`src/rtl/mips_multicycle_ctrl_if.sv`:
```
// Purpose : control bundle between the multi-cycle MIPS main FSM and its datapath.
// Latency : none, wires only; controller strobes are a Moore decode of the FSM state.
// Backpressure: mem_ready from the memory side stalls FETCH/MEMRD/MEMWR until the access completes.
// Ports   : master = controller (drives strobes, state_o, trap, instr_count),
//           slave  = datapath/memory (drives opcode, mem_ready, alu_zero).
interface mips_multicycle_ctrl_if;
    logic [5:0]  opcode;
    logic        mem_ready;
    logic        alu_zero;
    logic        PCWrite;
    logic        PCWriteCond;
    logic        IorD;
    logic        MemRead;
    logic        MemWrite;
    logic        IRWrite;
    logic        MemtoReg;
    logic        RegDst;
    logic        RegWrite;
    logic        ALUSrcA;
    logic [1:0]  ALUSrcB;
    logic [1:0]  ALUOp;
    logic [1:0]  PCSource;
    logic [3:0]  state_o;
    logic        trap;
    logic [31:0] instr_count;

    modport master (
        input  opcode, mem_ready, alu_zero,
        output PCWrite, PCWriteCond, IorD, MemRead, MemWrite, IRWrite,
               MemtoReg, RegDst, RegWrite, ALUSrcA, ALUSrcB, ALUOp,
               PCSource, state_o, trap, instr_count
    );

    modport slave (
        output opcode, mem_ready, alu_zero,
        input  PCWrite, PCWriteCond, IorD, MemRead, MemWrite, IRWrite,
               MemtoReg, RegDst, RegWrite, ALUSrcA, ALUSrcB, ALUOp,
               PCSource, state_o, trap, instr_count
    );
endinterface

```
`src/rtl/mips_multicycle_ctrl.sv`:
```
// Purpose : main control FSM of the multi-cycle MIPS core (fetch/decode/exec/mem/writeback, trap on bad opcode).
// Latency : CPI LW 5, R/ADDI/SUBI/SW 4, BEQ/J 3; outputs are a combinational decode of the current state.
// Backpressure: mem_ready=0 holds FETCH, MEMRD and MEMWR with their memory strobes stable, one extra cycle each.
// Ports   : clk, rst (async, active-high); bus = master side of mips_multicycle_ctrl_if.
module mips_multicycle_ctrl (
    input  logic               clk,
    input  logic               rst,
    mips_multicycle_ctrl_if.master bus
);
    localparam logic [5:0] OP_RTYPE = 6'h00;
    localparam logic [5:0] OP_LW    = 6'h23;
    localparam logic [5:0] OP_SW    = 6'h2B;
    localparam logic [5:0] OP_BEQ   = 6'h04;
    localparam logic [5:0] OP_ADDI  = 6'h08;
    localparam logic [5:0] OP_SUBI  = 6'h0E;
    localparam logic [5:0] OP_J     = 6'h02;

    typedef enum logic [3:0] {
        S_FETCH  = 4'd0,
        S_DECODE = 4'd1,
        S_MEMADR = 4'd2,
        S_MEMRD  = 4'd3,
        S_MEMWB  = 4'd4,
        S_MEMWR  = 4'd5,
        S_EXEC_R = 4'd6,
        S_ALUWB  = 4'd7,
        S_BRANCH = 4'd8,
        S_EXEC_I = 4'd9,
        S_IWB    = 4'd10,
        S_JUMP   = 4'd11,
        S_TRAP   = 4'd12
    } state_t;

    state_t      state;
    logic [31:0] instr_count;
    logic        retire;

    // Cycles in which an instruction completes; a store completes only
    // once memory accepts the write.
    always_comb begin
        retire = 1'b0;
        case (state)
            S_MEMWB, S_ALUWB, S_IWB, S_BRANCH, S_JUMP: retire = 1'b1;
            S_MEMWR:                                   retire = bus.mem_ready;
            default:                                   retire = 1'b0;
        endcase
    end

    always_ff @(posedge clk or posedge rst) begin
        if (rst) begin
            state       <= S_FETCH;
            instr_count <= 32'd0;
        end else begin
            if (retire)
                instr_count <= instr_count + 32'd1;
            case (state)
                S_FETCH:  if (bus.mem_ready) state <= S_DECODE;
                S_DECODE: begin
                    case (bus.opcode)
                        OP_LW, OP_SW:     state <= S_MEMADR;
                        OP_RTYPE:         state <= S_EXEC_R;
                        OP_BEQ:           state <= S_BRANCH;
                        OP_ADDI, OP_SUBI: state <= S_EXEC_I;
                        OP_J:             state <= S_JUMP;
                        default:          state <= S_TRAP;
                    endcase
                end
                // opcode is re-sampled here; anything that is no longer a
                // memory op is treated as illegal rather than guessed at.
                S_MEMADR: begin
                    if (bus.opcode == OP_LW)
                        state <= S_MEMRD;
                    else if (bus.opcode == OP_SW)
                        state <= S_MEMWR;
                    else
                        state <= S_TRAP;
                end
                S_MEMRD:  if (bus.mem_ready) state <= S_MEMWB;
                S_MEMWR:  if (bus.mem_ready) state <= S_FETCH;
                S_EXEC_R: state <= S_ALUWB;
                S_EXEC_I: state <= S_IWB;
                S_MEMWB, S_ALUWB, S_IWB, S_BRANCH, S_JUMP: state <= S_FETCH;
                S_TRAP:   state <= S_TRAP;
                default:  state <= S_FETCH;   // unused encodings 13-15
            endcase
        end
    end

    // Moore decode; rst blanks everything so nothing strobes while the
    // core is held in reset.
    always_comb begin
        bus.PCWrite     = 1'b0;
        bus.PCWriteCond = 1'b0;
        bus.IorD        = 1'b0;
        bus.MemRead     = 1'b0;
        bus.MemWrite    = 1'b0;
        bus.IRWrite     = 1'b0;
        bus.MemtoReg    = 1'b0;
        bus.RegDst      = 1'b0;
        bus.RegWrite    = 1'b0;
        bus.ALUSrcA     = 1'b0;
        bus.ALUSrcB     = 2'b00;
        bus.ALUOp       = 2'b00;
        bus.PCSource    = 2'b00;
        bus.trap        = 1'b0;
        bus.state_o     = 4'd0;
        bus.instr_count = 32'd0;
        if (!rst) begin
            bus.state_o     = state;
            bus.instr_count = instr_count;
            case (state)
                S_FETCH: begin
                    bus.MemRead = 1'b1;
                    bus.ALUSrcB = 2'b01;
                    bus.IRWrite = bus.mem_ready;
                    bus.PCWrite = bus.mem_ready;
                end
                S_DECODE: bus.ALUSrcB = 2'b11;
                S_MEMADR: begin
                    bus.ALUSrcA = 1'b1;
                    bus.ALUSrcB = 2'b10;
                end
                S_MEMRD: begin
                    bus.IorD    = 1'b1;
                    bus.MemRead = 1'b1;
                end
                S_MEMWB: begin
                    bus.MemtoReg = 1'b1;
                    bus.RegWrite = 1'b1;
                end
                S_MEMWR: begin
                    bus.IorD     = 1'b1;
                    bus.MemWrite = 1'b1;
                end
                S_EXEC_R: begin
                    bus.ALUSrcA = 1'b1;
                    bus.ALUOp   = 2'b10;
                end
                S_ALUWB: begin
                    bus.RegDst   = 1'b1;
                    bus.RegWrite = 1'b1;
                end
                S_EXEC_I: begin
                    bus.ALUSrcA = 1'b1;
                    bus.ALUSrcB = 2'b10;
                    bus.ALUOp   = (bus.opcode == OP_SUBI) ? 2'b01 : 2'b00;
                end
                S_IWB: bus.RegWrite = 1'b1;
                S_BRANCH: begin
                    bus.ALUSrcA     = 1'b1;
                    bus.ALUOp       = 2'b01;
                    bus.PCWriteCond = 1'b1;
                    bus.PCSource    = 2'b01;
                end
                S_JUMP: begin
                    bus.PCWrite  = 1'b1;
                    bus.PCSource = 2'b10;
                end
                S_TRAP:  bus.trap = 1'b1;
                default: ;
            endcase
        end
    end
endmodule

```
`src/flat_wrapper.sv`:
```
// flat-port wrapper written by rule: the top's interface ports become plain ports
module mips_multicycle_ctrl_flat 
  (clk, rst, bus_opcode, bus_mem_ready, bus_alu_zero, bus_PCWrite, bus_PCWriteCond, bus_IorD, bus_MemRead, bus_MemWrite, bus_IRWrite, bus_MemtoReg, bus_RegDst, bus_RegWrite, bus_ALUSrcA, bus_ALUSrcB, bus_ALUOp, bus_PCSource, bus_state_o, bus_trap, bus_instr_count);
  mips_multicycle_ctrl_if bus_i ();
  input  logic clk;
  input  logic rst;
  input wire logic [$bits(bus_i.opcode)-1:0] bus_opcode;
  input wire logic [$bits(bus_i.mem_ready)-1:0] bus_mem_ready;
  input wire logic [$bits(bus_i.alu_zero)-1:0] bus_alu_zero;
  output wire logic [$bits(bus_i.PCWrite)-1:0] bus_PCWrite;
  output wire logic [$bits(bus_i.PCWriteCond)-1:0] bus_PCWriteCond;
  output wire logic [$bits(bus_i.IorD)-1:0] bus_IorD;
  output wire logic [$bits(bus_i.MemRead)-1:0] bus_MemRead;
  output wire logic [$bits(bus_i.MemWrite)-1:0] bus_MemWrite;
  output wire logic [$bits(bus_i.IRWrite)-1:0] bus_IRWrite;
  output wire logic [$bits(bus_i.MemtoReg)-1:0] bus_MemtoReg;
  output wire logic [$bits(bus_i.RegDst)-1:0] bus_RegDst;
  output wire logic [$bits(bus_i.RegWrite)-1:0] bus_RegWrite;
  output wire logic [$bits(bus_i.ALUSrcA)-1:0] bus_ALUSrcA;
  output wire logic [$bits(bus_i.ALUSrcB)-1:0] bus_ALUSrcB;
  output wire logic [$bits(bus_i.ALUOp)-1:0] bus_ALUOp;
  output wire logic [$bits(bus_i.PCSource)-1:0] bus_PCSource;
  output wire logic [$bits(bus_i.state_o)-1:0] bus_state_o;
  output wire logic [$bits(bus_i.trap)-1:0] bus_trap;
  output wire logic [$bits(bus_i.instr_count)-1:0] bus_instr_count;
  assign bus_i.opcode = bus_opcode;
  assign bus_i.mem_ready = bus_mem_ready;
  assign bus_i.alu_zero = bus_alu_zero;
  assign bus_PCWrite = bus_i.PCWrite;
  assign bus_PCWriteCond = bus_i.PCWriteCond;
  assign bus_IorD = bus_i.IorD;
  assign bus_MemRead = bus_i.MemRead;
  assign bus_MemWrite = bus_i.MemWrite;
  assign bus_IRWrite = bus_i.IRWrite;
  assign bus_MemtoReg = bus_i.MemtoReg;
  assign bus_RegDst = bus_i.RegDst;
  assign bus_RegWrite = bus_i.RegWrite;
  assign bus_ALUSrcA = bus_i.ALUSrcA;
  assign bus_ALUSrcB = bus_i.ALUSrcB;
  assign bus_ALUOp = bus_i.ALUOp;
  assign bus_PCSource = bus_i.PCSource;
  assign bus_state_o = bus_i.state_o;
  assign bus_trap = bus_i.trap;
  assign bus_instr_count = bus_i.instr_count;
  mips_multicycle_ctrl u_core (.clk(clk), .rst(rst), .bus(bus_i));
endmodule
```
`config.mk`:
```
export PLATFORM = asap7
export DESIGN_NAME = mips_multicycle_ctrl_flat
export DESIGN_NICKNAME = d
export VERILOG_FILES = /design/src/rtl/mips_multicycle_ctrl_if.sv /design/src/rtl/mips_multicycle_ctrl.sv /design/src/flat_wrapper.sv
export SDC_FILE = /design/constraint.sdc
export NUM_CORES = 1
export LEC_CHECK = 0
export ABC_AREA = 0
export BUFFER_PORTS_ARGS = -buffer_cell BUFx3_ASAP7_75t_R
export CORE_MARGIN = 1.2
export CORE_UTILIZATION = 26
export CORNER = BC
export CTS_CLUSTER_SIZE = 25
export DETAILED_ROUTE_END_ITERATION = 8
export PLACE_DENSITY = 0.55
export SYNTH_ARGS = -nofsm -noshare
export SYNTH_HDL_FRONTEND = slang
export SYNTH_SLANG_ARGS = --single-unit
```
`constraint.sdc`:
```
# times in ps, capacitances in fF
create_clock -name clk -period 570 [get_ports clk]
set_input_delay 0 -clock clk [delete_from_list [all_inputs] [get_ports clk]]
set_output_delay 0 -clock clk [all_outputs]
set_load 2 [all_outputs]
```
# Yosys cells after proc, flatten, opt, wreduce, memory -nomap -nowiden
# Index checks and enable logic that the tools add are counted.
# classes
n_addsub,1
n_reduce_logical,11
n_mux,39
n_eq_ne,21
# op_table
operator,n
"adder 32 x 1 -> 32 bit, second input constant",1
2-to-1 mux 32 bit,1
one-hot mux 4 bit (8 select lines),1
2-to-1 mux 4 bit,6
2-to-1 mux 1 bit,22
"equality test 4 bit, second input constant",5
one-hot mux 4 bit (5 select lines),1
"equality test 4 x 3 -> 1 bit, second input constant",4
"equality test 6 x 4 -> 1 bit, second input constant",2
"equality test 6 bit, second input constant",2
one-hot mux 2 bit (3 select lines),2
OR reduction 2 bit,5
"equality test 4 x 2 -> 1 bit, second input constant",2
"equality test 6 x 2 -> 1 bit, second input constant",1
"equality test 6 x 3 -> 1 bit, second input constant",1
logical NOT 6 bit,1
2-to-1 mux 2 bit,3
"!= test 2 bit, second input constant",3
OR reduction 5 bit,1
"equality test 4 x 1 -> 1 bit, second input constant",1
logical NOT 4 bit,1
one-hot mux 1 bit (2 select lines),2
one-hot mux 2 bit (2 select lines),1
OR reduction 4 bit,1
2 further kinds,2
# totals
word_cells,74
regBits,36
out_inout_bits,53

# Depth between registers and ports, before layout
# Gate-level depths: netlist of run 1.
# logic_depth
ltp_word,4
mapped_depth,8

# Worst setup path after synthesis of run 1
# No wires, ideal clock.
# synth_timing
path_kind,reg2reg
startpoint,reg u_core.state[1]
endpoint,reg u_core.instr_count[25]
stages_incl_launch_ff,9
slack_ps,312.2
setup_ps,14.7
required_ps,555.3
t_arrival_ps,243.1
cell_sequence,DFFASRHQNx1 -> INVx2 -> AO21x1 -> AO221x1 -> BUFx3 -> OR5x1 -> BUFx3 -> OR5x1 -> XOR2x2
# synth_between
elab_chain_cells,3
# synth_lines
item,line,source
start: declaration,mips_multicycle_ctrl.sv:34,state_t state;
start signal: assignment,mips_multicycle_ctrl.sv:51,state <= S_FETCH;
start signal: assignment,mips_multicycle_ctrl.sv:57,S_FETCH: if (bus.mem_ready) state <= S_DECODE;
start signal: assignment,mips_multicycle_ctrl.sv:60,"OP_LW, OP_SW: state <= S_MEMADR;"
equality test 4 x 3 -> 1 bit / equality test 4 bit (equally long branches),mips_multicycle_ctrl.sv:42,case (state)
OR reduction 5 bit,mips_multicycle_ctrl.sv:42,
one-hot mux 1 bit (2 select lines) *,mips_multicycle_ctrl.sv:42,
end signal: assignment,mips_multicycle_ctrl.sv:55,instr_count <= instr_count + 32'd1;
end: declaration,mips_multicycle_ctrl.sv:35,logic [31:0] instr_count;
# Mark *: on every way between the ends. The rest lies on a longest branch, timed or not.
# A chain may end at the register's enable or synchronous reset.

# Worst setup path after layout of run 1
# layout_timing
startpoint,reg u_core.state[1]
endpoint,reg u_core.instr_count[28]
# Same word-level chain as after synthesis.

==> results of run 1 <==
==> worst max-delay path by stage <==
stage | from | end | slack [ps] | cells after the start
after floorplan | u_core.state[1]$_DFFE_PP0P_ | u_core.instr_count[25]$_DFFE_PP0P_ | 312 | 8
after global placement | u_core.state[1]$_DFFE_PP0P_ | u_core.instr_count[30]$_DFFE_PP0P_ | 228 | 6
after detailed placement | u_core.state[1]$_DFFE_PP0P_ | u_core.instr_count[28]$_DFFE_PP0P_ | 226 | 6
after CTS | u_core.state[1]$_DFFE_PP0P_ | u_core.instr_count[28]$_DFFE_PP0P_ | 224 | 6
after global routing | u_core.state[1]$_DFFE_PP0P_ | u_core.instr_count[28]$_DFFE_PP0P_ | 209 | 6
final | u_core.state[1]$_DFFE_PP0P_ | u_core.instr_count[28]$_DFFE_PP0P_ | 224 | 6
==> cell usage after synthesis <==
| cell type | number |
|---|---|
| BUFx3 | 3 |
| AO221x1 | 1 |
| BUFx2 | 11 |
| OR5x1 | 6 |
| NOR2x1 | 43 |
| INVx1 | 9 |
| INVx2 | 2 |
| TIEHIx1 | 1 |
| OA21x2 | 4 |
| AND3x1 | 17 |
| AND2x2 | 12 |
| AO21x1 | 5 |
| OAI21x1 | 5 |
| NOR3x1 | 1 |
| OR3x1 | 20 |
| DFFASRHQNx1 | 36 |
| OA211x2 | 6 |
| XNOR2x2 | 7 |
| XOR2x2 | 25 |
| AO32x1 | 3 |
| NAND2x1 | 6 |
| OR2x2 | 3 |
| OR4x1 | 15 |
| AOI22x1 | 2 |
| AOI21x1 | 4 |
==> state kept, by name, indices dropped and copies added, names as in the netlist <==
signal,cells
u_core.instr_count,32
u_core.state,4
==> power by group through the flow <==
stage          clock network, mW  logic, mW  registers (mW)
2_1_floorplan                  0      0.148           0.105
3_3_place_gp                   0      0.167           0.122
3_5_place_dp                   0      0.167           0.122
4_1_cts                   0.0704      0.172           0.120
5_1_grt                   0.0738      0.180           0.122
6_report                  0.0688      0.171           0.120
==> cells by family (layout without fill, tap and decap cells) <==
| logic type | after synthesis | in the layout | synth area share |
|---|---|---|---|
| compound gates | 30 | 30 | 0.0966 |
| xor+xnor | 32 | 32 | 0.147 |
| buf+inv | 25 | 89 | 0.0450 |
| flops | 36 | 36 | 0.390 |
| other cells | 1 | 36 | 0.00125 |
| simple gates | 123 | 123 | 0.321 |
==> critical path: cells and delay by family, from the launching register on <==
family | cells | cell delay [ps]
DFF | 1 | 86
and+or+nand+nor | 2 | 135
xor gates and xnor gates | 1 | 26
AOI/OAI and AO/OA | 2 | 55
buffers and inverters | 1 | 22
==> routing by layer <==
metal,part of all wire,track usage,wire [um],vias up
M4,0.069,0.0174,49,44
M5,0.049,0.0174,35,0
M3,0.48,0.0907,337,117
M1,-,-,-,1006
M7,0,0,0,-
M2,0.40,0.0963,286,1418
M6,0,0,0,0
==> layout make-up <==
class | count | area, um^2
clock inverter | 1 | 0.0729
tie | 36 | 1.57
sequential | 36 | 13.6
multi-input combinational | 185 | 19.7
tap | 84 | 2.45
clock buffer | 7 | 0.816
fill | 642 | 86.2
timing repair buffer | 70 | 6.01
inverter | 11 | 0.510
==> repair_timing <==
action / in CTS / in global routing
hold buffers: 8 / 0
hold endpoints to repair: 3 / 0
setup buffers: 0 / 0
==> results.sh, run 1 <==
export IMPL_status="complete, no violations"
export IMPL_synth_area_um2=35.0
export IMPL_rr_startpoint="u_core.state[1]$_DFFE_PP0P_"
export IMPL_root_buffer="BUFx4"
export IMPL_rsz0062_at_grt="false"
export IMPL_io_pins=63
export IMPL_overflow=0
export IMPL_setup_ws_ps=224
export IMPL_tightest_slew_ps=137
export IMPL_cts_sinks=36
export IMPL_holdWs_ps=9.33
export IMPL_hold_violations=0
export IMPL_place_area_um2=43.3
export IMPL_dr_pass1_iters=4
export IMPL_final_min_clock_period_ps=346
export IMPL_area_growth_pct=28.0
export IMPL_fmax_mhz=2890
export IMPL_critPathCaptureType="register"
export IMPL_layout_nets=355
export IMPL_grt_pass1_wl_um=1160
export IMPL_grt_pass1_vias=2410
export IMPL_finalNonFillerCells=430
export IMPL_r2r_cells=6
export IMPL_place_gp_congestion=0.524
export IMPL_setup_tns_ps=0
export IMPL_die_y_um=14.0
export IMPL_synth_top_area_share=0.390
export IMPL_worstPathCellList="INVx2 -> AO21x1 -> AO221x1 -> OR5x1 -> OR5x1 -> XOR2x2"
export IMPL_p_seq_frac=0.333
export IMPL_pwr_share_clk=0.192
export IMPL_max_cap_violations=0
export IMPL_yosysTopAreaCell="DFFASRHQNx1"
export IMPL_cp_required_ps=599
export IMPL_dieArea_um2=196
export IMPL_ys_types=25
export IMPL_ys_ff_latch=36
export IMPL_final_antenna_net_count=0
export IMPL_p_comb_frac=0.476
export IMPL_vdd_drop_max_mv=1.64
export IMPL_drc=0
export IMPL_cts_tree="done"
export IMPL_layout_commonest_cell="BUFx3"
export IMPL_avgViaCountPerCell=6.01
export IMPL_hp_start="bus_mem_ready"
export IMPL_die_x_um=14.0
export IMPL_wirelength_um=709
export IMPL_htree_levels=2
export IMPL_regToRegSetupSlack_ps=224
export IMPL_wire_per_inst_um=1.65
export IMPL_layout_drive_gt1_share=0.396
export IMPL_rows=42
export IMPL_arrival_ps=376
export IMPL_final_max_slew_violation_count=0
export IMPL_worst_r2r_endpoint="u_core.instr_count[28]$_DFFE_PP0P_"
export IMPL_finalPower_mw=0.359
export IMPL_path_clk_slew_ps=17
export IMPL_clock_skew_ps=2.46
export IMPL_core_um2=131
export IMPL_dp_cells=414
export IMPL_vias=2585
export IMPL_finalCritPeriodShare=0.608
export IMPL_critical_path_max_stage_delay_ps=86
export IMPL_grt_util_all_layers=0.0453
export IMPL_path_class="register to register"
export IMPL_min_path_cells=6
export IMPL_syn_inst=247
export IMPL_final_cell_mix="BUFx3, NOR2x1, DFFASRHQNx1, TIEHIx1, XOR2x2"
export IMPL_cp_max_fo=23
export IMPL_start_util=0.267
export IMPL_p_sw_mw=0.146
export IMPL_grt_max_degree=38
export IMPL_ys_seq_area_frac=0.390
export IMPL_p_int_mw=0.214
export IMPL_setup_violations=0
export IMPL_holdPathEnd="u_core.state[3]$_DFFE_PP0P_"
export IMPL_max_slew_margin_rel=0.571
export IMPL_final_cell_area_um2=44.8
export IMPL_power_density_mw_per_mm2=8020
export IMPL_clock_latency_ps=42
export IMPL_startpoint_type="register"
export IMPL_ys_top_cells_by_area="DFFASRHQNx1, XOR2x2, NOR2x1"
export IMPL_drtIter0Drc=32
export IMPL_cts_resized=0
export IMPL_p_leak_nw=23.7
export IMPL_cts_buffers=5
export IMPL_hp_class="input pin to register"
export IMPL_yosys_warnings=1
export IMPL_numPortBuffers=61
export IMPL_p_sw_frac=0.406
export IMPL_final_util=0.342
export IMPL_clk_path_buf_depth=2
export IMPL_cp_common_cell="OR5x1"
export IMPL_antenna_cells=0
export IMPL_hpwl_um=531
export IMPL_slowest_stage="OR5x1"
export IMPL_synth_avg_cell_area_um2=0.142
export IMPL_pre_cts_ws_ps=226
(Power assumes the default switching activity.)
==> inputs of run 2 (changes only) <==
==> constraint.sdc (replaced) <==
# times in ps, capacitances in fF
create_clock -name clk -period 348 [get_ports clk]
set_input_delay 0 -clock clk [delete_from_list [all_inputs] [get_ports clk]]
set_output_delay 0 -clock clk [all_outputs]
set_load 2 [all_outputs]
==> run 2 against run 1 <==
Combinational power increased by 84%. Cell count is 1.2% higher. Register-to-register slack lost 150 ps. First-iteration DRC count is 16% lower. Clock power up 66%. Non-clock buffer count up 5. Global-route usage fell by 0.12 points. Total power increased by 67%. Maximum frequency grew 26%. Clock skew is 0.40 ps higher. Cell area up 1.0%. Critical endpoint is now u_core.instr_count[25]$_DFFE_PP0P_. Largest cell class unchanged.
==> results.sh, run 2 (synthesized netlist as in run 1, its figures left out) <==
export IMPL_status="complete, no violations"
export IMPL_die_x_um=14.0
export IMPL_rows=42
export IMPL_drc=0
export IMPL_grt_util_all_layers=0.0441
export IMPL_wl_m3_um=358
export IMPL_final_min_clock_period_ps=276
export IMPL_arrival_ps=305
export IMPL_worst_r2r_endpoint="u_core.instr_count[25]$_DFFE_PP0P_"
export IMPL_avgViaCountPerCell=5.92
export IMPL_start_util=0.267
export IMPL_place_gp_congestion=0.527
export IMPL_fmax_mhz=3630
export IMPL_clock_latency_ps=42
export IMPL_startpoint_type="register"
export IMPL_layout_commonest_cell="BUFx3"
export IMPL_top_register="u_core.instr_count"
export IMPL_cts_buffers=5
export IMPL_critPathCaptureType="register"
export IMPL_overflow=0
export IMPL_htree_levels=2
export IMPL_final_cell_mix="BUFx3, NOR2x1, DFFASRHQNx1, TIEHIx1, XOR2x2"
export IMPL_wirelength_um=704
export IMPL_r2r_cells=7
export IMPL_largest_reg_flops=32
export IMPL_regToRegSetupSlack_ps=72
export IMPL_reg_top3="u_core.instr_count (32), u_core.state (4)"
export IMPL_cts_sinks=36
export IMPL_antenna_cells=0
export IMPL_hold_violations=0
export IMPL_path_clk_slew_ps=18
export IMPL_power_density_mw_per_mm2=13200
export IMPL_place_area_um2=43.8
export IMPL_layout_drive_gt1_share=0.405
export IMPL_cts_resized=0
export IMPL_cp_required_ps=377
export IMPL_m2_length_um=267
export IMPL_cts_hold_buf=8
export IMPL_clock_skew_ps=2.86
export IMPL_postCtsSetupRepairBufs=0
export IMPL_vdd_drop_max_mv=2.87
export IMPL_hp_class="input pin to async pin"
export IMPL_root_buffer="BUFx4"
export IMPL_wire_per_inst_um=1.62
export IMPL_setup_violations=0
export IMPL_final_antenna_net_count=0
export IMPL_hpwl_um=531
export IMPL_final_cell_area_um2=45.3
export IMPL_p_leak_nw=24.3
export IMPL_grt_pass1_wl_um=1150
export IMPL_die_y_um=14.0
export IMPL_rsz0062_at_grt="false"
export IMPL_holdWs_ps=5.19
export IMPL_cp_max_fo=23
export IMPL_area_growth_pct=29.3
export IMPL_grt_max_degree=38
export IMPL_clk_path_buf_depth=2
export IMPL_tightest_slew_ps=107
export IMPL_dieArea_um2=196
export IMPL_final_max_slew_violation_count=0
export IMPL_path_class="register to register"
export IMPL_rr_startpoint="u_core.state[1]$_DFFE_PP0P_"
export IMPL_cts_tree="done"
export IMPL_setup_tns_ps=0
export IMPL_dr_pass1_iters=3
export IMPL_fillers=665
export IMPL_vias=2576
export IMPL_layout_nets=360
export IMPL_core_um2=131
export IMPL_drtIter0Drc=27
export IMPL_grt_pass1_vias=2441
export IMPL_max_cap_violations=0
export IMPL_numPortBuffers=61
export IMPL_dr_wl_m4_um=50
export IMPL_io_pins=63
export IMPL_finalCritPeriodShare=0.792
export IMPL_max_slew_margin_rel=0.666
==> run 2: routing by layer <==
metal  vias to the layer above  GRT usage  part of all wire
M1                        1016          -                 -
M7                           -          0                 0
M5                           0     0.0129             0.038
M2                        1392     0.0948              0.38
M4                          42     0.0134             0.071
M6                           0          0                 0
M3                         126     0.0931              0.51
==> run 2: how the worst max path moves through the flow <==
stage	from	end	slack, ps	cells past startpoint
5_1_grt	u_core.state[1]$_DFFE_PP0P_	u_core.instr_count[30]$_DFFE_PP0P_	64	7
2_1_floorplan	u_core.state[1]$_DFFE_PP0P_	u_core.instr_count[25]$_DFFE_PP0P_	90	8
6_report	u_core.state[1]$_DFFE_PP0P_	u_core.instr_count[25]$_DFFE_PP0P_	72	7
4_1_cts	u_core.state[1]$_DFFE_PP0P_	u_core.instr_count[30]$_DFFE_PP0P_	74	7
3_3_place_gp	u_core.state[1]$_DFFE_PP0P_	u_core.instr_count[25]$_DFFE_PP0P_	77	7
3_5_place_dp	u_core.state[1]$_DFFE_PP0P_	u_core.instr_count[25]$_DFFE_PP0P_	76	7
==> run 2: layout make-up <==
class	instances	area, um^2	share of cell area
Timing Repair Buffer	75	6.44	0.142
Clock inverter	2	0.160	0.00354
Inverter	11	0.510	0.0113
Multi-Input combinational cell	185	19.7	0.436
Tie cell	36	1.57	0.0348
Clock buffer	6	0.744	0.0164
Tap cell	84	2.45	0.0541
Sequential cell	36	13.6	0.301
==> run 2: critical path, cell delays in order, from the launching register on <==
cell         delay [ps]
DFFASRHQNx1          59
INVx2                16
AO21x1               17
AO221x1              35
OR5x1                36
BUFx3                29
OR5x1                38
XOR2x2               25
==> run 2: through the flow <==
step	util	worst slack, ps	power [mW]	std cells
floorplan	-	90.2	0.415	282
global placement	0.334	77.5	0.481	419
detailed placement	0.334	75.8	0.481	419
CTS	0.345	73.6	0.603	435
global route	0.345	64.3	0.624	435
finish	0.345	72.3	0.598	435
==> run 2: where the power goes <==
group | switching, mW | internal (mW)
Sequential | 0.0323 | 0.138
Clock | 0.0569 | 0.0570
Combinational | 0.155 | 0.160
Total | 0.244 | 0.355
==> inputs of run 3 (changes only) <==
--- a/config.mk
+++ b/config.mk
@@ -5,14 +5,14 @@
 export SDC_FILE = /design/constraint.sdc
 export NUM_CORES = 1
 export LEC_CHECK = 0
-export ABC_AREA = 0
+export ABC_AREA = 1
 export BUFFER_PORTS_ARGS = -buffer_cell BUFx3_ASAP7_75t_R
 export CORE_MARGIN = 1.2
 export CORE_UTILIZATION = 26
 export CORNER = BC
 export CTS_CLUSTER_SIZE = 25
 export DETAILED_ROUTE_END_ITERATION = 8
-export PLACE_DENSITY = 0.55
+export PLACE_DENSITY = 0.56
 export SYNTH_ARGS = -nofsm -noshare
 export SYNTH_HDL_FRONTEND = slang
 export SYNTH_SLANG_ARGS = --single-unit
==> constraint.sdc (replaced) <==
# times in ps, capacitances in fF
create_clock -name clk -period 240 [get_ports clk]
set_input_delay 0 -clock clk [delete_from_list [all_inputs] [get_ports clk]]
set_output_delay 0 -clock clk [all_outputs]
set_load 2 [all_outputs]
==> run 3 against run 2 <==
Routed wire length is 22% higher. Sequential power is 90% higher. Utilization is 0.93 points lower. First-iteration DRC count rose by 130%. Critical path depth rose by 2. Cell area up 17%. Critical path type unchanged. Critical endpoint is now u_core.instr_count[26]$_DFFE_PP0P_. Largest cell class unchanged. Highest routed layer unchanged.
==> results.sh, run 3 <==
export IMPL_vdd_drop_max_mv=4.22
export IMPL_fillers=792
export IMPL_top_layer="M5"
export IMPL_synth_top_area_share=0.323
export IMPL_finalPower_mw=1.15
export IMPL_pre_cts_ws_ps=23.0
export IMPL_max_slew_margin_rel=0.758
export IMPL_status="complete, no violations"
export IMPL_power_density_mw_per_mm2=21800
export IMPL_die_x_um=15.1
export IMPL_die_y_um=15.1
export IMPL_synth_area_um2=42.2
export IMPL_cp_required_ps=269
export IMPL_wire_per_inst_um=1.60
export IMPL_layout_commonest_cell="NOR2x1"
export IMPL_rsz0062_at_grt="false"
export IMPL_setup_violations=0
export IMPL_path_class="register to register"
export IMPL_m2_length_um=348
export IMPL_path_clk_slew_ps=17
export IMPL_top_register="u_core.instr_count"
export IMPL_drtIter0Drc=62
export IMPL_final_min_clock_period_ps=223
export IMPL_antenna_cells=0
export IMPL_async_flop_share=1.00
export IMPL_cts_tree="done"
export IMPL_final_max_slew_violation_count=0
export IMPL_clock_latency_ps=42
export IMPL_cts_buffers=5
export IMPL_ys_top_cells_by_area="DFFASRHQNx1, NOR2x1, XOR2x2"
export IMPL_overflow=0
export IMPL_wl_m3_um=417
export IMPL_dr_pass1_iters=2
export IMPL_largest_reg_flops=32
export IMPL_cts_hold_buf=8
export IMPL_dieArea_um2=229
export IMPL_hp_class="input pin to register"
export IMPL_reg_top3="u_core.instr_count (32), u_core.state (4)"
export IMPL_critPathCaptureType="register"
export IMPL_grt_pass1_wl_um=1400
export IMPL_p_leak_nw=29.9
export IMPL_place_gp_congestion=0.520
export IMPL_cp_max_fo=8
export IMPL_wirelength_um=857
export IMPL_finalCritPeriodShare=0.929
export IMPL_ff_latch_area_um2=13.6
export IMPL_grt_util_all_layers=0.0472
export IMPL_holdWs_ps=3.38
export IMPL_ys_types=33
export IMPL_grt_max_degree=35
export IMPL_dr_wl_m4_um=69
export IMPL_tightest_slew_ps=77.6
export IMPL_final_cell_area_um2=53.0
export IMPL_setup_tns_ps=0
export IMPL_rows=46
export IMPL_fmax_mhz=4490
export IMPL_layout_nets=451
export IMPL_hpwl_um=698
export IMPL_final_util=0.336
export IMPL_clock_skew_ps=2.85
export IMPL_multi_input_area_um2=25.0
export IMPL_core_um2=158
export IMPL_cts_resized=0
export IMPL_yosys_warnings=1
export IMPL_startpoint_type="register"
export IMPL_place_area_um2=51.5
export IMPL_start_util=0.268
export IMPL_dp_cells=518
export IMPL_syn_inst=332
export IMPL_numPortBuffers=61
export IMPL_yosys_top_cells_count="NOR2x1, INVx1, DFFASRHQNx1"
export IMPL_hold_violations=0
export IMPL_layout_drive_gt1_share=0.326
export IMPL_vias=2997
export IMPL_postCtsSetupRepairBufs=0
export IMPL_io_pins=63
export IMPL_max_cap_violations=0
export IMPL_setup_ws_ps=17.2
export IMPL_grt_pass1_vias=2968
export IMPL_ys_seq_area_frac=0.323
export IMPL_finalNonFillerCells=534
export IMPL_final_cell_mix="NOR2x1, BUFx3, INVx1"
export IMPL_synth_most_common_cell="NOR2x1"
export IMPL_cts_sinks=36
export IMPL_arrival_ps=251
export IMPL_htree_levels=2
export IMPL_root_buffer="BUFx4"
export IMPL_clk_path_buf_depth=2
export IMPL_synth_avg_cell_area_um2=0.127
export IMPL_yosysTopAreaCell="DFFASRHQNx1"
export IMPL_ys_ff_latch=36
export IMPL_avgViaCountPerCell=5.61
export IMPL_drc=0
export IMPL_area_growth_pct=25.6
export IMPL_synthFlopType="DFFASRHQNx1"
export IMPL_final_antenna_net_count=0
[run 3: kinds of logic (layout without fill, tap and decap cells)]
| group | after synthesis | count (layout) | synth area share |
|---|---|---|---|
| XOR/XNOR | 22 | 22 | 0.0843 |
| AND/OR/NAND/NOR | 177 | 177 | 0.418 |
| AO/OA/AOI/OAI | 34 | 34 | 0.0898 |
| flip-flops | 36 | 36 | 0.323 |
| buffers and inverters | 62 | 137 | 0.0829 |
| other | 1 | 36 | 0.00104 |
[run 3: path summary, 6_finish.rpt]
check                                                     endpoint  slack (ps)                              start  depth (start not counted)
max in group asynchronous       u_core.instr_count[29]$_DFFE_PP0P_         159                                rst                          5
worst max register to register  u_core.instr_count[26]$_DFFE_PP0P_          17  u_core.instr_count[6]$_DFFE_PP0P_                          9
worst min-delay path                   u_core.state[2]$_DFFE_PP0P_           3                      bus_opcode[2]                          6
min in group asynchronous              u_core.state[3]$_DFFE_PP0P_           9                                rst                          4
worst min register to register   u_core.instr_count[7]$_DFFE_PP0P_          44  u_core.instr_count[7]$_DFFE_PP0P_                          1
worst max-delay path            u_core.instr_count[26]$_DFFE_PP0P_          17  u_core.instr_count[6]$_DFFE_PP0P_                          9
[run 3: final cells by class]
| class | count | share of cell area |
|---|---|---|
| tap | 92 | 0.0506 |
| tie | 36 | 0.0297 |
| timing repair buffer | 79 | 0.129 |
| inverter | 50 | 0.0440 |
| sequential | 36 | 0.258 |
| clock buffer | 7 | 0.0154 |
| multi-input combinational | 233 | 0.472 |
| clock inverter | 1 | 0.00138 |
[run 3: power breakdown]
| group | switching (mW) | internal, mW |
|---|---|---|
| registers | 0.0676 | 0.256 |
| clock network | 0.0789 | 0.0854 |
| logic | 0.374 | 0.292 |
| total | 0.521 | 0.633 |
[run 3: worst max-delay path: stages (launching register included)]
cell         delay, ps
DFFASRHQNx1         56
NOR2x1              24
NAND2x1             23
NOR3x1              23
OAI21x1              9
BUFx3               23
NOR2x2              15
NAND2x1             13
OAI21x1              9
NAND2x1             10
[run 3: per-layer routing]
| layer | track usage | up-vias |
|---|---|---|
| M7 | 0 | - |
| M6 | 0 | 0 |
| M5 | 0.00863 | 0 |
| M4 | 0.0207 | 38 |
| M3 | 0.0964 | 119 |
| M2 | 0.103 | 1628 |
| M1 | - | 1212 |
